## src/rtl/alu_multicycle.sv

```systemverilog
// alu_multicycle: FSM-sequenced ALU. AND/OR/ADD/SUB/SLT/NOR complete in 1 edge and MUL in WIDTH edges (shift-add).
// Start is sampled only in IDLE and is ignored while Busy or in DONE. All outputs are registered and held between completions.
module alu_multicycle #(
  parameter int WIDTH = 6
) (
  input  logic             clk,
  input  logic             rst,
  input  logic             Start,
  input  logic [2:0]       Op_sel,
  input  logic [WIDTH-1:0] In_a,
  input  logic [WIDTH-1:0] In_b,
  output logic [WIDTH-1:0] Result,
  output logic             Zero,
  output logic             Carry,
  output logic             Overflow,
  output logic             Busy,
  output logic             Done
);

  localparam int CW = (WIDTH > 1) ? $clog2(WIDTH) : 1;

  localparam logic [2:0] OP_AND = 3'b000;
  localparam logic [2:0] OP_OR  = 3'b001;
  localparam logic [2:0] OP_ADD = 3'b010;
  localparam logic [2:0] OP_SUB = 3'b011;
  localparam logic [2:0] OP_SLT = 3'b100;
  localparam logic [2:0] OP_MUL = 3'b101;
  localparam logic [2:0] OP_NOR = 3'b110;

  typedef enum logic [1:0] {
    S_IDLE = 2'd0,
    S_EXEC = 2'd1,
    S_MUL  = 2'd2,
    S_DONE = 2'd3
  } state_t;

  state_t             r_state;
  logic [2:0]         r_op;
  logic [WIDTH-1:0]   r_a;
  logic [WIDTH-1:0]   r_b;
  logic [WIDTH-1:0]   r_mplier;
  logic [2*WIDTH-1:0] r_mcand;
  logic [2*WIDTH-1:0] r_acc;
  logic [CW-1:0]      r_cnt;
  logic [WIDTH-1:0]   r_result;
  logic               r_zero;
  logic               r_carry;
  logic               r_ovf;
  logic               r_busy;
  logic               r_done;

  logic [WIDTH:0]     w_sum;
  logic [WIDTH:0]     w_diff;
  logic               w_lt;
  logic [WIDTH-1:0]   w_res;
  logic               w_c;
  logic               w_v;
  logic [2*WIDTH-1:0] w_acc_next;
  logic               w_last;

  // The extra top bit of the sum is carry-out and of the difference is borrow.
  assign w_sum      = {1'b0, r_a} + {1'b0, r_b};
  assign w_diff     = {1'b0, r_a} - {1'b0, r_b};
  assign w_lt       = $signed(r_a) < $signed(r_b);
  assign w_acc_next = r_acc + (r_mplier[0] ? r_mcand : '0);
  assign w_last     = (r_cnt == CW'(WIDTH - 1));

  always_comb begin
    w_res = '0;
    w_c   = 1'b0;
    w_v   = 1'b0;
    case (r_op)
      OP_AND: w_res = r_a & r_b;
      OP_OR:  w_res = r_a | r_b;
      OP_ADD: begin
        w_res = w_sum[WIDTH-1:0];
        w_c   = w_sum[WIDTH];
        w_v   = (r_a[WIDTH-1] == r_b[WIDTH-1]) && (w_sum[WIDTH-1] != r_a[WIDTH-1]);
      end
      OP_SUB: begin
        w_res = w_diff[WIDTH-1:0];
        w_c   = w_diff[WIDTH];
        w_v   = (r_a[WIDTH-1] != r_b[WIDTH-1]) && (w_diff[WIDTH-1] != r_a[WIDTH-1]);
      end
      OP_SLT: w_res = WIDTH'(w_lt);
      OP_NOR: w_res = ~(r_a | r_b);
      default: w_res = '0;
    endcase
  end

  always_ff @(posedge clk) begin
    if (rst) begin
      r_state  <= S_IDLE;
      r_op     <= '0;
      r_a      <= '0;
      r_b      <= '0;
      r_mplier <= '0;
      r_mcand  <= '0;
      r_acc    <= '0;
      r_cnt    <= '0;
      r_result <= '0;
      r_zero   <= 1'b1;
      r_carry  <= 1'b0;
      r_ovf    <= 1'b0;
      r_busy   <= 1'b0;
      r_done   <= 1'b0;
    end else begin
      r_done <= 1'b0;
      case (r_state)
        S_IDLE: begin
          if (Start) begin
            r_op     <= Op_sel;
            r_a      <= In_a;
            r_b      <= In_b;
            r_mcand  <= {{WIDTH{1'b0}}, In_a};
            r_mplier <= In_b;
            r_acc    <= '0;
            r_cnt    <= '0;
            r_busy   <= 1'b1;
            r_state  <= (Op_sel == OP_MUL) ? S_MUL : S_EXEC;
          end
        end
        S_EXEC: begin
          r_result <= w_res;
          r_zero   <= (w_res == '0);
          r_carry  <= w_c;
          r_ovf    <= w_v;
          r_busy   <= 1'b0;
          r_done   <= 1'b1;
          r_state  <= S_DONE;
        end
        S_MUL: begin
          // One multiplier bit per cycle; the last step commits straight from the adder.
          r_acc    <= w_acc_next;
          r_mcand  <= r_mcand << 1;
          r_mplier <= r_mplier >> 1;
          if (w_last) begin
            r_result <= w_acc_next[WIDTH-1:0];
            r_zero   <= (w_acc_next[WIDTH-1:0] == '0);
            r_carry  <= 1'b0;
            r_ovf    <= |w_acc_next[2*WIDTH-1:WIDTH];
            r_busy   <= 1'b0;
            r_done   <= 1'b1;
            r_state  <= S_DONE;
          end else begin
            r_cnt <= r_cnt + 1'b1;
          end
        end
        S_DONE:  r_state <= S_IDLE;
        default: r_state <= S_IDLE;
      endcase
    end
  end

  assign Result   = r_result;
  assign Zero     = r_zero;
  assign Carry    = r_carry;
  assign Overflow = r_ovf;
  assign Busy     = r_busy;
  assign Done     = r_done;

endmodule

```

## config.mk

```make
export PLATFORM = ihp-sg13g2
export DESIGN_NAME = alu_multicycle
export DESIGN_NICKNAME = d
export VERILOG_FILES = /design/src/rtl/alu_multicycle.sv
export SDC_FILE = /design/constraint.sdc
export NUM_CORES = 1
export LEC_CHECK = 0
export BUFFER_PORTS_ARGS = -buffer_cell sg13g2_buf_2
export CORE_UTILIZATION = 47
export CTS_BUF_LIST = sg13g2_buf_8
export DETAILED_ROUTE_END_ITERATION = 12
export GPL_ROUTABILITY_DRIVEN = 0
export PLACE_DENSITY_LB_ADDON = 0.12
export REMOVE_ABC_BUFFERS = 1
export SLEW_MARGIN = 20
export SYNTH_ARGS = -nofsm -noshare
export SYNTH_HDL_FRONTEND = slang
export SYNTH_SLANG_ARGS = --single-unit
export TNS_END_PERCENT = 1
```

## constraint.sdc

```tcl
create_clock -name clk -period 4.4 [get_ports clk]
set_clock_uncertainty 0.15 [all_clocks]
set_input_delay 0.66 -clock clk [delete_from_list [all_inputs] [get_ports clk]]
set_output_delay 0.66 -clock clk [all_outputs]
set_load 0.03 [all_outputs]
```

==> results of run 1 <==
-- area by class of cell --
cell class,instances,area share
clock buffer,17,0.0446
tie,61,0.0492
multi-input combinational,480,0.493
inverter,25,0.0151
sequential,61,0.332
timing repair buffer,73,0.0645
clock inverter,3,0.00181
-- metal layers --
layer | routed length [µm] | vias up | track usage
Metal4 | 438 | 4 | 0.00287
Metal5 | 23 | - | 0
Metal3 | 7450 | 108 | 0.136
Metal1 | - | 2298 | -
Metal2 | 7660 | 1922 | 0.187
-- sequential cells by signal, summed over array words and instances (netlist names), 2 cells and up --
| signal | count |
|---|---|
| Result | 6 |
| r_a | 6 |
| r_acc | 12 |
| r_b | 6 |
| r_cnt | 3 |
| r_mcand | 12 |
| r_mplier | 6 |
| r_op | 3 |
| r_state | 2 |
-- cell usage after synthesis (all sizes together) (4+ instances only) --
cell type | instances | area, µm²
a21o | 9 | 114
or2 | 11 | 99.8
a22oi | 20 | 217
mux2 | 4 | 72.6
nor4 | 4 | 43.5
buf | 56 | 432
xnor2 | 11 | 160
nand2b | 5 | 45.4
nand4 | 7 | 76.2
nor3 | 23 | 216
o21ai | 49 | 445
and2 | 10 | 90.7
nor2 | 75 | 544
a21oi | 83 | 758
nand3 | 12 | 109
nand3b | 6 | 76.2
nand2 | 107 | 777
xor2 | 14 | 203
a221oi | 16 | 232
nor2b | 8 | 72.6
inv | 25 | 136
dfrbpq | 61 | 2990
-- cell families (layout without fill, tap and decap cells) --
| logic type | after synthesis | in the layout | synth area share |
|---|---|---|---|
| DFF | 61 | 61 | 0.374 |
| other | 1 | 61 | 0.000908 |
| muxes | 4 | 4 | 0.00908 |
| xor gates and xnor gates | 25 | 25 | 0.0454 |
| buffers and inverters | 81 | 118 | 0.0710 |
| and+or+nand+nor | 274 | 274 | 0.279 |
| AOI/OAI and AO/OA | 177 | 177 | 0.221 |
-- layout by cell type (no fill, tap or decap) --
| cell type | synthesis | final |
|---|---|---|
| nor3_2 | 1 | 1 |
| and2_1 | 10 | 10 |
| and4_1 | 2 | 2 |
| and3_1 | 2 | 2 |
| mux2_1 | 4 | 4 |
| buf_2 | 6 | 28 |
| nand4_1 | 7 | 7 |
| buf_1 | 48 | 45 |
| xnor2_1 | 11 | 11 |
| a21oi_1 | 82 | 82 |
| a221oi_1 | 16 | 16 |
| buf_8 | 0 | 17 |
| o21ai_1 | 49 | 49 |
| nor2_1 | 75 | 75 |
| tiehi | 1 | 61 |
| nor3_1 | 22 | 22 |
| or3_1 | 2 | 2 |
| or2_1 | 11 | 11 |
| a22oi_1 | 20 | 20 |
| nand2_1 | 107 | 107 |
| a21o_1 | 9 | 9 |
| nor2b_1 | 8 | 8 |
| nand3b_1 | 6 | 6 |
| nor4_1 | 4 | 4 |
| xor2_1 | 14 | 14 |
| inv_1 | 25 | 28 |
| nand3_1 | 12 | 12 |
| dfrbpq_1 | 61 | 61 |
| nand2b_1 | 5 | 5 |
| a21oi_2 | 1 | 1 |
-- power breakdown --
group | internal [mW] | switching, mW | total (mW)
Clock | 0.282 | 0.162 | 0.444
Combinational | 0.0682 | 0.131 | 0.199
Sequential | 0.790 | 0.0224 | 0.813
-- worst max-delay path, stage by stage, from the launching register on --
cell and delay [ns]:
dfrbpq_1 0.21, buf_1 0.14, nand2b_1 0.12, a221oi_1 0.18
nor2_1 0.10, o21ai_1 0.26, a21oi_1 0.22, mux2_1 0.17
nor4_1 0.20, a21o_1 0.13, and4_1 0.16, a221oi_1 0.06
-- worst max-delay path by stage --
stage | slack (ns) | cells past startpoint | from | end
finish | 2.17 | 11 | r_a[1] | Overflow
global placement | 2.27 | 11 | r_a[1] | Overflow
global route | 1.98 | 11 | r_a[1] | Overflow
detailed placement | 2.23 | 11 | r_a[1] | Overflow
floorplan | 1.77 | 4 | Start | r_a[0]
CTS | 2.22 | 11 | r_a[1] | Overflow
-- through the flow --
| step | hold WS [ns] | std cells | util |
|---|---|---|---|
| CTS | 0.146 | 720 | 0.538 |
| global placement | 0.134 | 700 | 0.513 |
| finish | 0.141 | 720 | 0.538 |
| global route | 0.158 | 720 | 0.538 |
| detailed placement | 0.138 | 700 | 0.513 |
| floorplan | 0.121 | 627 | - |
==> impl_metrics.yaml, run 1 <==
status:
  outcome: "complete, but fails checks"
  violations: "fanout limit"
sta:
  worst-slew-pin-transition_ns: 0.354
  final-hold-violation-count: 0
  layout_worst_path_cycle_share: 0.507
  postLayoutSetupSlackWorst_ns: 2.17
  period_needed_ns: 2.23
  fmax_mhz: 449
  fin_tns_setup_ns: 0
  grt_setup_unrepaired: "false"
  timing.final.max_slew_violations: 0
  setup_viol_count_final: 0
  drv_fanout: 1
  timing.max_slew.rel_slack: 0.859
setup_path:
  cp-end-kind: "flop"
  rrSetupSlack_ns: 2.17
  critical_path_peak_fanout: 6
  r2r-start: "r_a[1]"
  start_kind: "flop"
  crit_arrival_ns: 2.17
  worstReg2RegEnd: "Overflow"
  ff2ff_path_depth: 11
  worst_ep_required_time_ns: 4.34
  setup.worst_path.class: "reg2reg"
drt:
  detail_route.iter0.violations: 225
  drtAntennaViolNets: 0
  wire_per_inst_um: 21.6
  first_pass_iters: 4
  post_drt_via_cell_ratio: 6.02
  drt_drc_violations_left: 0
  drt_wl_total_mm: 15.6
  vias: 4332
synthesis:
  synthDistinctLibCells: 30
  yosysSeqAreaShare: 0.374
  syn_area_um2: 8000
  syn-instance-count: 623
  yosysWarnings: 1
  postSynthRegisterBits: 61
  synth-main-ff-cell: "dfrbpq_1"
  avgSynthCellArea_um2: 12.8
floorplanning:
  floorplan.die.height_um: 165
  fp.coreArea_um2: 16700
  top_level_ports: 29
  floorplan.tapcells: 0
  row_count: 34
  fp.dieArea_um2: 27400
  starting_density_of_the_core: 0.478
  floorplan.die.width_um: 165
worst_hold_path:
  hold_path_class: "reg2reg"
  whs_path_depth: 2
  timing.hold.worst_endpoint: "Result[0]"
  hold_path_origin: "Result[0]"
cts:
  cts_post_setup_buffers_inserted: 0
  cts_tree: "built"
  clock-sinks: 61
  clock_path_buffers: 2
  hold_buffers: 0
  clock_latency_on_the_worst_skew_pair_ns: 0.22
  cts.clk_slew.worst_paths_ns: 0.03
  root_buffer: "buf_8"
  ctsHtreeMaxLevel: 4
  cts_buffers: 17
  post_cts_resized: 0
global_route:
  vias_in_the_first_global_route: 4391
  track_usage: 0.0803
  grt_max_degree: 17
  global_route.overflow_total: 0
  grt_antenna_before_repair: 0
  grt_first_pass_wirelength_mm: 25.4
final_layout:
  layout.area.seq_um2: 2990
  final_cell_area_um2: 9000
  flow.area_growth_from_synthesis_pct: 12.5
  diodes: 0
  fill_cell_total_of_the_finished_layout: 988
  fin_nets: 737
  final_layout_size_suffix_gt1_frac: 0.0653
  multi_input_logic_area_um2: 4430
place:
  port-buffer-count: 28
  detailed_place_hpwl_mm: 12.3
  postPlaceCellArea_um2: 8580
  placement.setup.worst_slack_ns: 2.23
pwr:
  total_power_mw: 1.46
  static_leakage_nw: 517
  vdd_ir_drop_max_uv: 1510
  pwr_per_cell_area_nw_per_um2: 162
job:
  cap_viol_max_count: 0
(Power assumes the default switching activity.)
==> run 2: changes to the inputs <==
==> constraint.sdc (replaced) <==
create_clock -name clk -period 1.79 [get_ports clk]
set_clock_uncertainty 0.15 [all_clocks]
set_input_delay 0.2685 -clock clk [delete_from_list [all_inputs] [get_ports clk]]
set_output_delay 0.2685 -clock clk [all_outputs]
set_load 0.03 [all_outputs]
==> run 2 against run 1 <==
The flow finishes with violations (fanout limit, setup timing). Maximum frequency grew 16%. First-iteration DRC count grew 2.2%. Setup slack lost 2.3 ns. Global-route usage grew 0.94 points. Via count grew 8.3%. Largest cell class unchanged. Largest power group unchanged. Highest routed layer is now Metal4.
==> impl_metrics.yaml, run 2 (synthesized netlist as in run 1, its figures left out) <==
pwr:
  static_leakage_nw: 457
  vdd_ir_drop_max_uv: 9990
  pwr_per_cell_area_nw_per_um2: 369
sta:
  period_needed_ns: 1.91
  fin_tns_setup_ns: -0.479
  worst-slew-pin-transition_ns: 0.304
  timing.final.max_slew_violations: 0
  grt_setup_unrepaired: "true"
  setup_viol_count_final: 8
  timing.max_slew.rel_slack: 0.879
  postLayoutSetupSlackWorst_ns: -0.124
  fmax_mhz: 522
  layout_worst_path_cycle_share: 1.07
  drv_fanout: 1
  final-hold-violation-count: 0
global_route:
  grt_first_pass_wirelength_mm: 28.4
  vias_in_the_first_global_route: 4802
  grt_max_degree: 17
  global_route.overflow_total: 0
  track_usage: 0.0896
  grt_antenna_before_repair: 0
floorplanning:
  fp.dieArea_um2: 27400
  floorplan.die.height_um: 165
  floorplan.tapcells: 0
  fp.coreArea_um2: 16700
  starting_density_of_the_core: 0.478
  floorplan.die.width_um: 165
  row_count: 34
  top_level_ports: 29
cts:
  cts_buffers: 17
  root_buffer: "buf_8"
  clock_path_buffers: 2
  clock_latency_on_the_worst_skew_pair_ns: 0.22
  ctsHtreeMaxLevel: 4
  cts_tree: "built"
  cts.clk_slew.worst_paths_ns: 0.03
  clock-sinks: 61
setup_path:
  endpoint_of_the_most_critical_setup_path: "Overflow"
  critical_path_peak_fanout: 4
  setup.worst_path.class: "reg2reg"
  rrSetupSlack_ns: -0.12
  start_kind: "flop"
  crit_arrival_ns: 1.85
  worstReg2RegEnd: "Overflow"
  setup.worst_path.start: "r_acc[3]"
  cp-end-kind: "flop"
  ff2ff_path_depth: 13
  r2r-start: "r_acc[3]"
  worst_ep_required_time_ns: 1.73
status:
  violations: "fanout limit, setup timing"
  outcome: "complete, but fails checks"
place:
  detailed_place_hpwl_mm: 13.7
  postPlaceCellArea_um2: 9290
  port-buffer-count: 28
drt:
  first_pass_iters: 4
  wl_metal2_mm: 8.57
  drtAntennaViolNets: 0
  wl_metal3_mm: 8.11
  post_drt_via_cell_ratio: 5.67
  vias: 4693
  detail_route.iter0.violations: 230
  drt_drc_violations_left: 0
  drt_wl_total_mm: 17.1
  wire_per_inst_um: 20.7
  wl_metal4_um: 465
final_layout:
  final_layout_size_suffix_gt1_frac: 0.109
  largest_regs: "r_acc x12, r_mcand x12"
  mostFrequentLayoutCells: "130 x buf_1, 105 x nand2_1, 79 x a21oi_1"
  fin_nets: 844
  final_cell_area_um2: 9930
  diodes: 0
  final_common_cell: "buf_1"
  fill_cell_total_of_the_finished_layout: 993
  flow.area_growth_from_synthesis_pct: 24.2
job:
  cap_viol_max_count: 0
worst_hold_path:
  hold_path_class: "in2reg"
## run 2: per-stage QoR
stage	hold slack, ns	total power [mW]	cells	setup slack, ns	utilization
after floorplan	0.121	2.32	627	-0.448	-
after global placement	0.136	2.54	792	-0.0544	0.556
after detailed placement	0.137	2.55	792	-0.111	0.556
after CTS	0.0652	3.69	819	-0.0955	0.587
after global routing	0.0681	3.84	827	-0.306	0.594
final	0.0770	3.67	827	-0.124	0.594
## run 2: layout make-up
cell class,count,area (µm²),share of cell area
Multi-Input combinational cell,480,4500,0.453
Sequential cell,61,3000,0.302
Timing Repair Buffer,180,1440,0.145
Tie cell,61,443,0.0446
Clock buffer,17,401,0.0404
Inverter,25,136,0.0137
Clock inverter,3,16.3,0.00164
## run 2: worst min path at each step
| stage | start | to | cells after the start |
|---|---|---|---|
| after floorplan | r_mplier[5] | r_mplier[5] | 2 |
| after global placement | Result[0] | Result[0] | 2 |
| after detailed placement | Result[0] | Result[0] | 2 |
| after CTS | Op_sel[0] | r_op[0] | 3 |
| after global routing | Op_sel[0] | r_op[0] | 3 |
| final | In_b[3] | r_b[3] | 3 |
## run 2: repair_timing
item | in CTS | in global routing
setup buffers | 7 | 8
hold buffers | 0 | 0
resized for setup | 11 | 15
setup endpoints to repair | 7 | 13
pin swaps | 23 | 17
cloned | 0 | 0
## run 2: worst max-delay path: stages, from the launching register on
cell and delay, ns:
dfrbpq_2 0.20, buf_2 0.08, nor2_2 0.04, nor3_2 0.15, buf_1 0.11, buf_2 0.08
and2_2 0.11, o21ai_1 0.08, a221oi_1 0.17, o21ai_1 0.11, xnor2_1 0.14, a21oi_1 0.11
and4_1 0.18, a221oi_1 0.06
## run 2: power breakdown
| group | switching (mW) | internal, mW |
|---|---|---|
| Sequential | 0.0433 | 1.95 |
| Clock | 0.412 | 0.694 |
| Combinational | 0.358 | 0.216 |
| Total | 0.814 | 2.86 |
## run 2: per-layer routing
layer | part of all wire | global-route usage | vias up
Metal5 | 0 | 0 | -
Metal4 | 0.027 | 0 | 0
Metal3 | 0.47 | 0.153 | 98
Metal2 | 0.50 | 0.212 | 2085
Metal1 | - | - | 2510
==> run 3: changes to the inputs <==
--- a/config.mk
+++ b/config.mk
@@ -16,4 +16,3 @@
 export SYNTH_ARGS = -nofsm -noshare
 export SYNTH_HDL_FRONTEND = slang
 export SYNTH_SLANG_ARGS = --single-unit
-export TNS_END_PERCENT = 1
==> run 3 against run 2 <==
The run still ends with fanout limit, setup timing unresolved. Design area increased by 1.5%. Register-to-register slack about the same. First-iteration DRC count is 25% higher.
==> impl_metrics.yaml, run 3 (synthesized netlist as in run 1, its figures left out) <==
place:
  detailed_place_hpwl_mm: 13.7
  postPlaceCellArea_um2: 9290
  dp.cells: 792
  port-buffer-count: 28
cts:
  cts.clk_slew.worst_paths_ns: 0.03
  clock_path_buffers: 2
  root_buffer: "buf_8"
  hold_buffers: 0
  cts_buffers: 17
  clock-sinks: 61
  ctsHtreeMaxLevel: 4
  cts_tree: "built"
  clock_latency_on_the_worst_skew_pair_ns: 0.22
drt:
  post_drt_via_cell_ratio: 5.75
  wl_metal3_mm: 8.18
  drtAntennaViolNets: 0
  topRoutingLayerUsed: "Metal5"
  wl_metal2_mm: 8.76
  first_pass_iters: 4
  drt_drc_violations_left: 0
  drt_wl_total_mm: 17.6
  wl_metal4_um: 598
  vias: 4799
  detail_route.iter0.violations: 287
  wire_per_inst_um: 21.0
sta:
  final-hold-violation-count: 0
  timing.max_slew.rel_slack: 0.877
  grt_setup_unrepaired: "true"
  worst-slew-pin-transition_ns: 0.309
  setup_viol_count_final: 7
  period_needed_ns: 1.92
  postLayoutSetupSlackWorst_ns: -0.134
  timing.final.max_slew_violations: 0
  drv_fanout: 1
  fin_tns_setup_ns: -0.535
  layout_worst_path_cycle_share: 1.08
  fmax_mhz: 520
setup_path:
  rrSetupSlack_ns: -0.13
  worstSetupPathDepth: 13
  buf_inv_on_cp: 3
  start_kind: "flop"
  ff2ff_path_depth: 13
  delay_heaviest_family_cp: "compound AO/OA/AOI/OAI gates"
  cp-end-kind: "flop"
  cpMaxStageDelayCell: "a221oi_1"
  critPathMaxStageDelay_ns: 0.29
  worst_path_most_repeated_cell: "o21ai_1"
  setup.worst_path.class: "reg2reg"
  critical_path_peak_fanout: 4
  crit_arrival_ns: 1.88
  crit_path_cell_trace: "buf_1 > nor2_2 > o21ai_1 > a221oi_1 > o21ai_1 > o21ai_1 > buf_1 > a21oi_1 > a221oi_1 > a221oi_1 > buf_1 > o21ai_1 > and2_1"
  worst_ep_required_time_ns: 1.75
floorplanning:
  floorplan.die.width_um: 165
  fp.coreArea_um2: 16700
  fp.dieArea_um2: 27400
  floorplan.die.height_um: 165
  top_level_ports: 29
  floorplan.tapcells: 0
  starting_density_of_the_core: 0.478
  row_count: 34
pwr:
  p_comb_frac: 0.160
  intPower_mw: 2.87
  netSwitchingFraction: 0.223
  switchingPower_uw: 825
  power.sequential.fraction: 0.539
  vdd_ir_drop_max_uv: 9640
  pwr_per_cell_area_nw_per_um2: 366
  static_leakage_nw: 449
  clock_power_share: 0.301
final_layout:
  diodes: 0
  fin_cells: 835
  final_common_cell: "buf_1"
  flow.area_growth_from_synthesis_pct: 26.1
  fin_nets: 852
  largest_regs: "r_acc x12, r_mcand x12"
  mostFrequentLayoutCells: "135 x buf_1, 104 x nand2_1, 74 x a21oi_1"
  fin_util: 0.603
  fill_cell_total_of_the_finished_layout: 985
  final_layout_size_suffix_gt1_frac: 0.131
  final_cell_area_um2: 10100
global_route:
  vias_in_the_first_global_route: 4836
  global_route.overflow_total: 0
  track_usage: 0.0906
  grt_max_degree: 17
  grt_antenna_before_repair: 0
  grt_first_pass_wirelength_mm: 28.6
job:
  cap_viol_max_count: 0
status:
  violations: "fanout limit, setup timing"
  outcome: "complete, but fails checks"
worst_hold_path:
  hold_path_class: "in2reg"
  whs_path_depth: 3
==> run 3: worst min-delay path, stage by stage <==
cell     delay (ns)
buf_2          0.06
nand2_1        0.03
a21oi_1        0.05
==> run 3: cell type report <==
cell class / count / area (µm²) / share of cell area
Clock buffer: 17 / 401 / 0.0398
Multi-Input combinational cell: 480 / 4560 / 0.452
Sequential cell: 61 / 3010 / 0.299
Tie cell: 61 / 443 / 0.0439
Timing Repair Buffer: 188 / 1520 / 0.150
Inverter: 25 / 136 / 0.0135
Clock inverter: 3 / 16.3 / 0.00162
==> run 3: path summary, 6_finish.rpt <==
check                  from         to
setup / recovery     r_b[1]  Result[5]
hold / removal      In_b[3]     r_b[3]
setup reg to reg     r_b[1]  Result[5]
hold reg to reg   Result[0]  Result[0]
==> run 3: layer usage <==
metal   vias to the layer above  global-route usage
Metal1                     2531                   -
Metal3                      123               0.153
Metal4                        2                   0
Metal2                     2143               0.216
Metal5                        -                   0
==> run 3: what timing repair did <==
item | CTS | global route
setup buffers | 14 | 14
setup endpoints to repair | 7 | 13
resized for setup | 14 | 32
hold endpoints to repair | 0 | 0
pin swaps | 28 | 36
==> run 3: power by group through the flow <==
| stage | Combinational (mW) | Sequential (mW) | Clock (mW) |
|---|---|---|---|
| 2_1_floorplan | 0.294 | 2.03 | 0 |
| 3_3_place_gp | 0.543 | 2.00 | 0 |
| 3_5_place_dp | 0.552 | 2.00 | 0 |
| 4_1_cts | 0.571 | 1.99 | 1.14 |
| 5_1_grt | 0.665 | 2.00 | 1.20 |
| 6_report | 0.591 | 1.99 | 1.11 |
==> run 3: per-stage QoR <==
| step | power (mW) | hold WS (ns) | setup WS, ns |
|---|---|---|---|
| finish | 3.69 | 0.0757 | -0.134 |
| floorplan | 2.32 | 0.121 | -0.448 |
| CTS | 3.69 | 0.0652 | -0.0955 |
| global route | 3.86 | 0.0682 | -0.261 |
| detailed placement | 2.55 | 0.137 | -0.111 |
| global placement | 2.54 | 0.136 | -0.0544 |
